`src/rtl/avalon_pio_debounced.sv`:
```
// Avalon-MM PIO for buttons and LEDs: 2-FF input sync, per-bit debounce,
// rise/fall edge capture with IRQ mask, and atomic output set/clear.
module avalon_pio_debounced #(
   parameter int unsigned IN_WIDTH        = 8,
   parameter int unsigned OUT_WIDTH       = 8,
   parameter int unsigned DEBOUNCE_CYCLES = 50000,
   parameter int unsigned CNT_W           = 16,
   parameter logic [31:0] OUT_RESET       = '0
) (
   input  logic                 clk_clk,
   input  logic                 reset_reset_n,
   input  logic [2:0]           avs_address,
   input  logic                 avs_read,
   input  logic                 avs_write,
   input  logic [31:0]          avs_writedata,
   output logic [31:0]          avs_readdata,
   output logic                 irq,
   input  logic [IN_WIDTH-1:0]  button_export,
   output logic [OUT_WIDTH-1:0] led_export
);

   typedef enum logic [2:0] {
      A_DATA     = 3'd0,
      A_OUT      = 3'd1,
      A_IRQ_MASK = 3'd2,
      A_EDGE_CAP = 3'd3,
      A_OUT_SET  = 3'd4,
      A_OUT_CLR  = 3'd5,
      A_RISE_EN  = 3'd6,
      A_FALL_EN  = 3'd7
   } reg_addr_e;

   localparam logic [CNT_W-1:0] CNT_LAST = CNT_W'(DEBOUNCE_CYCLES - 1);

   logic [IN_WIDTH-1:0]  sync1_q, sync1_d;
   logic [IN_WIDTH-1:0]  sync2_q, sync2_d;
   logic [IN_WIDTH-1:0]  stable_q, stable_d;
   logic [IN_WIDTH-1:0]  stable_prev_q, stable_prev_d;
   logic [CNT_W-1:0]     cnt_q [IN_WIDTH];
   logic [CNT_W-1:0]     cnt_d [IN_WIDTH];
   logic [IN_WIDTH-1:0]  edge_cap_q, edge_cap_d;
   logic [IN_WIDTH-1:0]  irq_mask_q, irq_mask_d;
   logic [IN_WIDTH-1:0]  rise_en_q, rise_en_d;
   logic [IN_WIDTH-1:0]  fall_en_q, fall_en_d;
   logic [OUT_WIDTH-1:0] out_q, out_d;
   logic [31:0]          readdata_q, readdata_d;

   logic [IN_WIDTH-1:0]  rise, fall, w1c;
   logic [IN_WIDTH-1:0]  wdata_in;
   logic [OUT_WIDTH-1:0] wdata_out;
   logic [31:0]          rd_mux;
   reg_addr_e            addr;
   logic                 unused_wdata;

   // Debounce: a bit only adopts the synced level after it differs from
   // stable for DEBOUNCE_CYCLES consecutive cycles; any agreement restarts.
   always_comb begin
      sync1_d       = button_export;
      sync2_d       = sync1_q;
      stable_d      = stable_q;
      stable_prev_d = stable_q;
      cnt_d         = cnt_q;
      for (int unsigned i = 0; i < IN_WIDTH; i++) begin
         cnt_d[i] = '0;
         if (sync2_q[i] != stable_q[i]) begin
            if (cnt_q[i] == CNT_LAST) begin
               stable_d[i] = sync2_q[i];
            end else begin
               cnt_d[i] = cnt_q[i] + 1'b1;
            end
         end
      end
   end

   always_comb begin
      addr         = reg_addr_e'(avs_address);
      wdata_in     = avs_writedata[IN_WIDTH-1:0];
      wdata_out    = avs_writedata[OUT_WIDTH-1:0];
      unused_wdata = ^avs_writedata;
      rise         = stable_q & ~stable_prev_q;
      fall         = ~stable_q & stable_prev_q;
      w1c          = (avs_write && addr == A_EDGE_CAP) ? wdata_in : '0;
      // A new edge in the same cycle as its W1C keeps the bit set.
      edge_cap_d   = (edge_cap_q & ~w1c) | (rise & rise_en_q) | (fall & fall_en_q);
      out_d        = out_q;
      irq_mask_d   = irq_mask_q;
      rise_en_d    = rise_en_q;
      fall_en_d    = fall_en_q;
      if (avs_write) begin
         case (addr)
            A_OUT:      out_d      = wdata_out;
            A_IRQ_MASK: irq_mask_d = wdata_in;
            A_OUT_SET:  out_d      = out_q | wdata_out;
            A_OUT_CLR:  out_d      = out_q & ~wdata_out;
            A_RISE_EN:  rise_en_d  = wdata_in;
            A_FALL_EN:  fall_en_d  = wdata_in;
            default:    ;
         endcase
      end
   end

   always_comb begin
      rd_mux = '0;
      case (addr)
         A_DATA:     rd_mux[IN_WIDTH-1:0]  = stable_q;
         A_OUT:      rd_mux[OUT_WIDTH-1:0] = out_q;
         A_IRQ_MASK: rd_mux[IN_WIDTH-1:0]  = irq_mask_q;
         A_EDGE_CAP: rd_mux[IN_WIDTH-1:0]  = edge_cap_q;
         A_RISE_EN:  rd_mux[IN_WIDTH-1:0]  = rise_en_q;
         A_FALL_EN:  rd_mux[IN_WIDTH-1:0]  = fall_en_q;
         default:    rd_mux = '0;
      endcase
      readdata_d = avs_read ? rd_mux : readdata_q;
   end

   always_ff @(posedge clk_clk or negedge reset_reset_n) begin
      if (!reset_reset_n) begin
         sync1_q       <= '0;
         sync2_q       <= '0;
         stable_q      <= '0;
         stable_prev_q <= '0;
         for (int unsigned i = 0; i < IN_WIDTH; i++) cnt_q[i] <= '0;
         edge_cap_q    <= '0;
         irq_mask_q    <= '0;
         rise_en_q     <= '0;
         fall_en_q     <= '0;
         out_q         <= OUT_RESET[OUT_WIDTH-1:0];
         readdata_q    <= '0;
      end else begin
         sync1_q       <= sync1_d;
         sync2_q       <= sync2_d;
         stable_q      <= stable_d;
         stable_prev_q <= stable_prev_d;
         cnt_q         <= cnt_d;
         edge_cap_q    <= edge_cap_d;
         irq_mask_q    <= irq_mask_d;
         rise_en_q     <= rise_en_d;
         fall_en_q     <= fall_en_d;
         out_q         <= out_d;
         readdata_q    <= readdata_d;
      end
   end

   always_comb begin
      avs_readdata = readdata_q;
      led_export   = out_q;
      irq          = |(edge_cap_q & irq_mask_q);
   end

endmodule
```
`config.mk`:
```
export PLATFORM = asap7
export DESIGN_NAME = avalon_pio_debounced
export DESIGN_NICKNAME = d
export VERILOG_FILES = /design/src/rtl/avalon_pio_debounced.sv
export SDC_FILE = /design/constraint.sdc
export NUM_CORES = 1
export LEC_CHECK = 0
export BUFFER_PORTS_ARGS = -buffer_cell BUFx3_ASAP7_75t_R
export CAP_MARGIN = 10
export CORE_AREA = 1 1 19.9 24.8
export CORNER = BC
export DETAILED_ROUTE_END_ITERATION = 8
export DIE_AREA = 0 0 20.9 25.8
export PLACE_DENSITY = 0.55
export SLEW_MARGIN = 20
export SYNTH_ARGS = -nofsm -noshare
export SYNTH_HDL_FRONTEND = slang
export SYNTH_SLANG_ARGS = --single-unit
```
`constraint.sdc`:
```
# times in ps, capacitances in fF
create_clock -name clk_clk -period 220 [get_ports clk_clk]
set_clock_uncertainty 15 [all_clocks]
set_input_delay 22 -clock clk_clk [delete_from_list [all_inputs] [get_ports clk_clk]]
set_output_delay 22 -clock clk_clk [all_outputs]
set_load 5 [all_outputs]
```
Yosys cells after proc, flatten, opt, wreduce, memory -nomap -nowiden:

Cells that the tools add are included.

* flip-flop bits (word level): 208
* output and inout bits: 41
* word-level logic and storage cells: 105
* input bits: 47

* add/subtract/negate cells: 8
* reductions and logical operators: 16
* eq/ne operators: 23
* bitwise gates (word level): 14
* muxes and demuxes: 19

Operators with widths (number)
* $mux 16: 16
* $add 16x1->16 const B: 8
* $eq 16x16->1 const B: 8
* $and 8x8->8: 7
* $pmux 8 s6: 1
* $not 8->8: 4
* $or 8x8->8: 3
* $pmux 8 s3: 1
* $reduce_and 2->1: 12
* $eq 3x3->1 const B: 4
* $mux 8: 1
* $ne 1x1->1: 8
* $reduce_or 8->1: 1
* $eq 3x2->1 const B: 2
* $eq 3x1->1 const B: 1
* $logic_not 3->1: 1
* $reduce_bool 3->1: 1
* $logic_and 1x1->1: 1

Longest topological paths before layout:

Gate-level depths: netlist of the first run.

* depth after elaboration: 7
* gate-level depth with buffers: 7
* mapped depth without buffers: 4

Worst setup path before layout of the first run:

Ideal clock, no wire load.

* kind: register to register
* start point: register cnt_q[48] (netlist name)
* end point: register cnt_q[57] (netlist name)
* cell stages (with the launch flop): 6
* setup slack: 8.6 ps
* buffers on the path: 1
* clock period less this slack: 211.4 ps
* arrival time: 181.8 ps
* data required time: 190.4 ps
* cell sequence: DFFASRHQNx1 -> OR5x1 -> BUFx2 -> OR4x1 -> XOR2x2 -> AND2x2

RTL lines
* from (decl): RTL line 39 `logic [CNT_W-1:0] cnt_q [IN_WIDTH];`
* from (signal assigned): RTL line 134 `cnt_q <= cnt_d;`

==> run_results.csv, run 1 <==
group,metric,value,unit
routing,post_drt_wl_per_cell,1.903,µm
floorplanning,core.rowCount,87,
routing,m4_length,151,µm
clock_network,cts-resized-gates,0,
floorplanning,core,442.7,µm²
floorplanning,start_util,34.82,%
sta,period_share,97.69,%
sta,hold_violations,0,
logic_synthesis,netlist_area,154.2,µm²
worst_setup_path,r2r_start,"cnt_q[99]$_DFF_PN0_",
clock_network,postCtsSetupRepairBufs,0,
logic_synthesis,yosysMostFrequentCell,"DFFASRHQNx1",
worst_setup_path,critical_path_peak_fanout,9,
routing,drt-pass1-iter-count,4,
floorplanning,die_area,539.2,µm²
routing,antenna_left,0,
logic_synthesis,synth-seq-cells,208,
worst_setup_path,setup.worst_path.class,"reg -> reg",
clock_network,cts_sinks,208,
finish,area_growth,19.88,%
placed_design,place_congestion,0.5288,
placed_design,portBuffers,39,
placed_design,placed_area,173.1,µm²
clock_network,htreeDepth,1,
power,pwr-share-comb,19.7,%
sta,min_period,214.9,ps
outcome,status,"completed",
floorplanning,fp.dieW,20.90,µm
routing,post-route-drc-count,0,
power,vdd_ir_drop_max,0.006795,V
routing,drt_iter0_markers,256,
power,p_per_area,14560,mW/mm²
logic_synthesis,synthFlopType,"DFFASRHQNx1",
power,power_frac_clock,38.6,%
worst_setup_path,regToRegSetupSlack,5,ps
sta,drv_slew,0,
min_path,hold_path_class,"in -> reg",
logic_synthesis,ys_types,37,
power,p_int,1802,µW
finish,fin_nets,1431,
global_routing,grt_pass1_vias,9887,
logic_synthesis,synth_common_cells,"DFFASRHQNx1 (208), AND3x1 (98), NAND2x1 (87)",
logic_synthesis,yosys.area.top_type,"DFFASRHQNx1",
clock_network,root_buffer,"BUFx8",
finish,diodes,0,
global_routing,grt_max_degree,52,
floorplanning,io_pins,88,
clock_network,ctsHoldBuffers,98,
logic_synthesis,synthArstFlopShare,100.0,%
global_routing,grt_pass1_wl,4806,µm
clock_network,clock_path_buffers,3,
global_routing,grtUsageTotal,6.654,%
logic_synthesis,seq_area_frac_synth,51.15,%
sta,rsz0062_at_grt,"false",
sta,setup_violations,0,
worst_setup_path,critPathArrivalTime,245,ps
global_routing,grt_overflow,0,
sta,setup_tns,0,ps
worst_setup_path,start_kind,"flip-flop",
finish,layout-drive-gt1-share,27.77,%
worst_setup_path,worstPathRequired,250,ps
logic_synthesis,synth_top_area_share,51.15,%
finish,final_cell_area,184.8,µm²
floorplanning,fp.dieH,25.80,µm
logic_synthesis,ys_top_cells_by_area,"DFFASRHQNx1 (51%), AND3x1 (5.6%), NAND2x1 (4.9%)",
logic_synthesis,yosysWarnings,1,
power,seqPwrFrac,41.7,%
routing,drt-total-wl,2977,µm
routing,viasPerCell,6.674,
clock_network,tritoncts,"built",
finish,final_util,41.74,%
clock_network,clk_pin_slew,15,ps
sta,worstMarginPinSlew,109.0,ps
worst_setup_path,rr_endpoint,"cnt_q[109]$_DFF_PN0_",
clock_network,insertion_delay,61,ps
routing,dr_total_vias,10440,
logic_synthesis,syn_area_per_cell,0.1528,µm²
clock_network,cts_made_buffers,13,
logic_synthesis,synthCells,1009,
routing,wl_m3,1548,µm
power,p_switching,889.4,µW
sta,hold_ws,2.944,ps
worst_setup_path,critPathLaunch,"cnt_q[99]$_DFF_PN0_",
sta,relSlewSlack,65.93,%
worst_setup_path,cp-end-kind,"flip-flop",
power,sw_frac_of_total,33.05,%
worst_setup_path,r2r_cells,4,
placed_design,dp_hpwl,2083,µm
power,p_leak,0.08596,µW
sta,max_freq,4653,MHz
routing,wl_m2,1192,µm
flow_run,cap_violations,0,
worst_setup_path,crit_path_end,"cnt_q[109]$_DFF_PN0_",
-- layer usage --
metal | share of wire (%) | GRT usage [%] | vias up
M5 | 2.9 | 1.731 | 0
M3 | 52 | 14.24 | 324
M6 | 0 | 0 | 0
M4 | 5.1 | 1.044 | 62
M7 | 0 | 0 | -
M2 | 40 | 15.32 | 6084
M1 | - | - | 3968
-- logic make-up (layout without fill, tap and decap cells) --
group	count (synthesis)	count (layout)	share of synthesized area, %
and+or+nand+nor	457	457	27.25
DFF	208	208	51.15
AOI/OAI and AO/OA	163	163	12.58
buffers and inverters	145	296	5.429
xor gates and xnor gates	34	34	3.537
other	2	232	0.05675
-- area by class of cell --
type	count	area, µm²
clock buffer	16	4.053
clock inverter	5	0.4666
fill	2262	257.9
inverter	81	3.572
multi-input combinational	654	66.85
sequential	208	78.85
tap	174	5.074
tie	232	10.15
timing repair buffer	194	15.79
-- power groups by stage --
| stage | registers (µW) | logic [µW] | clock network [µW] |
|---|---|---|---|
| global route | 1130 | 557 | 1100 |
| global placement | 1150 | 481 | 0 |
| finish | 1120 | 529 | 1040 |
| detailed placement | 1150 | 483 | 0 |
| floorplan | 1140 | 354 | 0 |
| CTS | 1120 | 531 | 1060 |
-- worst min-delay path by stage --
stage / from / to / slack [ps] / cells past startpoint
4_1_cts: avs_address[1] / avs_readdata[0]$_DFFE_PN0P_ / 0.4 / 5
5_1_grt: avs_address[1] / avs_readdata[0]$_DFFE_PN0P_ / 1 / 5
3_5_place_dp: button_export[2] / sync1_q[2]$_DFF_PN0_ / 7 / 1
2_1_floorplan: reset_reset_n / avs_readdata[0]$_DFFE_PN0P_ / -10 / 0
3_3_place_gp: button_export[6] / sync1_q[6]$_DFF_PN0_ / 7 / 1
6_report: avs_address[1] / avs_readdata[7]$_DFFE_PN0P_ / 3 / 5
-- through the flow --
stage,setup slack (ps),total power (µW),cells
2_1_floorplan,8.610,1495,1239
3_3_place_gp,11.44,1626,1445
3_5_place_dp,10.29,1629,1445
4_1_cts,4.584,2717,1564
5_1_grt,0.08857,2783,1564
6_report,5.071,2691,1564
-- state kept, by name, summed over array words and instances, names as in the netlist --
| register | cells |
|---|---|
| avs_readdata | 8 |
| cnt_q | 128 |
| edge_cap_q | 8 |
| fall_en_q | 8 |
| irq_mask_q | 8 |
| led_export | 8 |
| rise_en_q | 8 |
| stable_prev_d | 8 |
| stable_prev_q | 8 |
| sync1_q | 8 |
| sync2_q | 8 |
-- critical path, stage by stage (launching register included) --
cell and delay [ps]:
DFFASRHQNx1 51, OR4x1 42, OR4x1 53, OAI21x1 16, OA211x2 21
-- cells in the final DEF, fill, tap and decap left out, types with 17 or more instances in the layout --
cell type,count
DFFASRHQNx1,208
TIEHIx1,208
BUFx2,100
AND3x1,98
BUFx3,91
NAND2x1,87
INVx1,80
OR3x1,66
OR4x1,62
NOR2x1,50
OAI21x1,43
AND2x2,41
OA21x2,40
XOR2x2,30
AOI21x1,24
TIELOx1,24
OR2x2,23
OA211x2,17
No activity file was read; power rests on OpenSTA's default activity.
==> inputs of run 2 (changes only) <==
- ABC_AREA: not set -> 1
- CORE_AREA: 1 1 19.9 24.8 -> 1 1 21.5 26.8
- DIE_AREA: 0 0 20.9 25.8 -> 0 0 22.5 27.8
==> run 2 against run 1 <==
Net effect:
- the run now ends with setup timing unresolved
- area after synthesis rose by 18%
- non-clock buffer count decreased by 23
- die area increased by 16%
- routed wire length is 15% higher
- critical path type is now reg -> out
- largest cell class is now multi-input combinational cells
==> run_results.csv, run 2 <==
group,metric,value,unit
logic_synthesis,synth_common_cells,"NOR2x1 (253), DFFASRHQNx1 (208), NAND2x1 (197)",
outcome,status,"complete, but fails checks",
worst_setup_path,cp-end-kind,"output port",
routing,m4_length,182,µm
finish,regArea,78.85,µm²
clock_network,clk_pin_slew,16,ps
floorplanning,io_pins,88,
logic_synthesis,synthArstFlopShare,100.0,%
finish,n_fill_cell,2705,
logic_synthesis,syn_area_per_cell,0.1378,µm²
power,p_leak,0.09544,µW
outcome,violations,"setup timing",
global_routing,grt_pass1_wl,5530,µm
routing,drt-pass1-iter-count,4,
routing,antenna_left,0,
global_routing,m2_usage,15.43,%
finish,layout_common_cells,"NOR2x1 (253), DFFASRHQNx1 (208), TIEHIx1 (208), NAND2x1 (197), INVx1 (170)",
finish,final_cell_area,212.3,µm²
logic_synthesis,yosys.area.top_type,"DFFASRHQNx1",
routing,post_drt_wl_per_cell,1.808,µm
routing,drt_iter0_markers,199,
logic_synthesis,seq_area_frac_synth,43.38,%
logic_synthesis,synth_top_area_share,43.38,%
sta,period_share,102.3,%
worst_setup_path,slowest_delay,46,ps
routing,wl_m3,1773,µm
clock_network,cts_made_buffers,14,
worst_setup_path,setup.worst_path.class,"reg -> out",
clock_network,root_buffer,"BUFx8",
placed_design,place_congestion,0.5438,
worst_setup_path,worstPathRequired,183,ps
worst_setup_path,start_kind,"flip-flop",
routing,post-route-drc-count,0,
finish,final_common_cell,"NOR2x1",
finish,fin_nets,1736,
sta,worstMarginPinSlew,96.82,ps
global_routing,grt_overflow,0,
logic_synthesis,synthFlopType,"DFFASRHQNx1",
finish,largest_reg_flops,128,
sta,rsz0062_at_grt,"true",
min_path,hold_path_class,"in -> reg",
clock_network,htreeDepth,1,
clock_network,insertion_delay,63,ps
floorplanning,core,525.0,µm²
sta,drv_slew,0,
global_routing,grtUsageTotal,6.697,%
logic_synthesis,synth-seq-cells,208,
placed_design,dp_hpwl,2454,µm
logic_synthesis,yosysWarnings,1,
floorplanning,start_util,34.62,%
power,vdd_ir_drop_max,0.005530,V
finish,max_flop_register,"cnt_q",
floorplanning,die_area,625.5,µm²
sta,hold_violations,0,
floorplanning,fp.dieW,22.50,µm
finish,diodes,0,
clock_network,tritoncts,"built",
placed_design,placed_area,199.1,µm²
placed_design,portBuffers,39,
worst_setup_path,cp_cell_sequence,"INVx1, AO22x1, OR4x1, BUFx3",
worst_setup_path,critPathArrivalTime,188,ps
sta,min_period,225.1,ps
flow_run,cap_violations,0,
global_routing,grt_pass1_vias,11160,
floorplanning,fp.dieH,27.80,µm
power,p_per_area,12810,mW/mm²
placed_design,dp_slack,28.47,ps
global_routing,m4_usage,1.030,%
worst_setup_path,critical_path_peak_fanout,2,
routing,drt-total-wl,3412,µm
global_routing,grt_max_degree,47,
global_routing,grt-busiest-layer,"M2",
finish,layout-drive-gt1-share,19.39,%
logic_synthesis,synthCells,1319,
clock_network,clock_path_buffers,3,
sta,setup_ws,-5.065,ps
sta,max_freq,4443,MHz
floorplanning,core.rowCount,95,
finish,multiInputGateArea,90.72,µm²
worst_setup_path,slowest_stage,"DFFASRHQNx1",
routing,dr_total_vias,11750,
logic_synthesis,ys_top_cells_by_area,"DFFASRHQNx1 (43%), NOR2x1 (12%), NAND2x1 (9.5%)",
routing,viasPerCell,6.228,
global_routing,use_m3,14.65,%
clock_network,cts_sinks,208,
logic_synthesis,yosysMostFrequentCell,"NOR2x1",
sta,relSlewSlack,69.74,%
logic_synthesis,ys_types,33,
finish,area_growth,16.82,%
sta,setup_violations,1,
clock_network,cts-resized-gates,0,
routing,wl_m2,1384,µm
logic_synthesis,netlist_area,181.8,µm²
==> run 2: power by group <==
part | total, µW | switching, µW | leakage (µW) | internal [µW]
Combinational | 504 | 308 | 0.0685 | 196
Clock | 1140 | 540 | 0.00494 | 600
Sequential | 1080 | 62.7 | 0.0220 | 1010
Total | 2720 | 910 | 0.0954 | 1810
==> run 2: cell type report <==
type	count	area share [%]
clock buffer	17	2.177
clock inverter	7	0.2541
inverter	177	3.715
multi-input combinational	885	42.72
sequential	208	37.14
tap	190	2.609
tie	232	4.779
timing repair buffer	171	6.606
==> run 2: metrics by stage <==
step	utilization [%]	setup TNS [ps]	instances	total power [µW]	hold WS (ps)
floorplan	-	0	1549	1430	-9.904
global placement	37.92	0	1753	1541	7.233
detailed placement	37.92	0	1753	1543	7.244
CTS	40.40	-10.00	1884	2748	0.9549
global route	40.45	-13.28	1887	2822	0.6818
finish	40.45	-5.065	1887	2719	1.818
==> run 2: final timing paths <==
| kind | from | endpoint | slack (ps) | cells past startpoint |
|---|---|---|---|---|
| hold / removal | avs_writedata[6] | led_export[6]$_DFFE_PN0P_ | 2 | 6 |
| max in group asynchronous | reset_reset_n | avs_readdata[0]$_DFFE_PN0P_ | 143 | 5 |
| min in group asynchronous | reset_reset_n | cnt_q[27]$_DFF_PN0_ | 3 | 5 |
| setup reg to reg | cnt_q[48]$_DFF_PN0_ | cnt_q[60]$_DFF_PN0_ | 26 | 6 |
| hold reg to reg | sync1_q[6]$_DFF_PN0_ | sync2_q[6]$_DFF_PN0_ | 15 | 1 |
| setup / recovery | irq_mask_q[2]$_DFFE_PN0P_ | irq | -5 | 4 |
==> run 2: cells by family (layout without fill, tap and decap cells) <==
| logic type | count (synthesis) | in the layout | share of synthesized area, % |
|---|---|---|---|
| AND/OR/NAND/NOR | 625 | 625 | 33.07 |
| flip-flops | 208 | 208 | 43.38 |
| buffers and inverters | 224 | 372 | 6.658 |
| AO/OA/AOI/OAI | 235 | 235 | 14.64 |
| other | 2 | 232 | 0.04813 |
| XOR/XNOR | 25 | 25 | 2.206 |
==> run 2: critical path, delay by kind of cell, from the launching register on <==
kind | cells | cell delay, ps
AND/OR/NAND/NOR | 1 | 28
AO/OA/AOI/OAI | 1 | 20
buffers and inverters | 2 | 29
flip-flops | 1 | 46
==> run 2: timing repair <==
action                                  4_1_cts  5_1_grt
hold buffers                                105        0
endpoints found under the setup margin        1        1
pin swaps                                     0        2
hold endpoints to repair                    180        0
setup buffers                                 2        3
==> run 2: layer usage <==
metal	vias up	share of wire [%]
M6	0	0
M3	336	52
M2	6725	41
M4	49	5.3
M5	0	2.1
M1	4642	-
M7	-	0
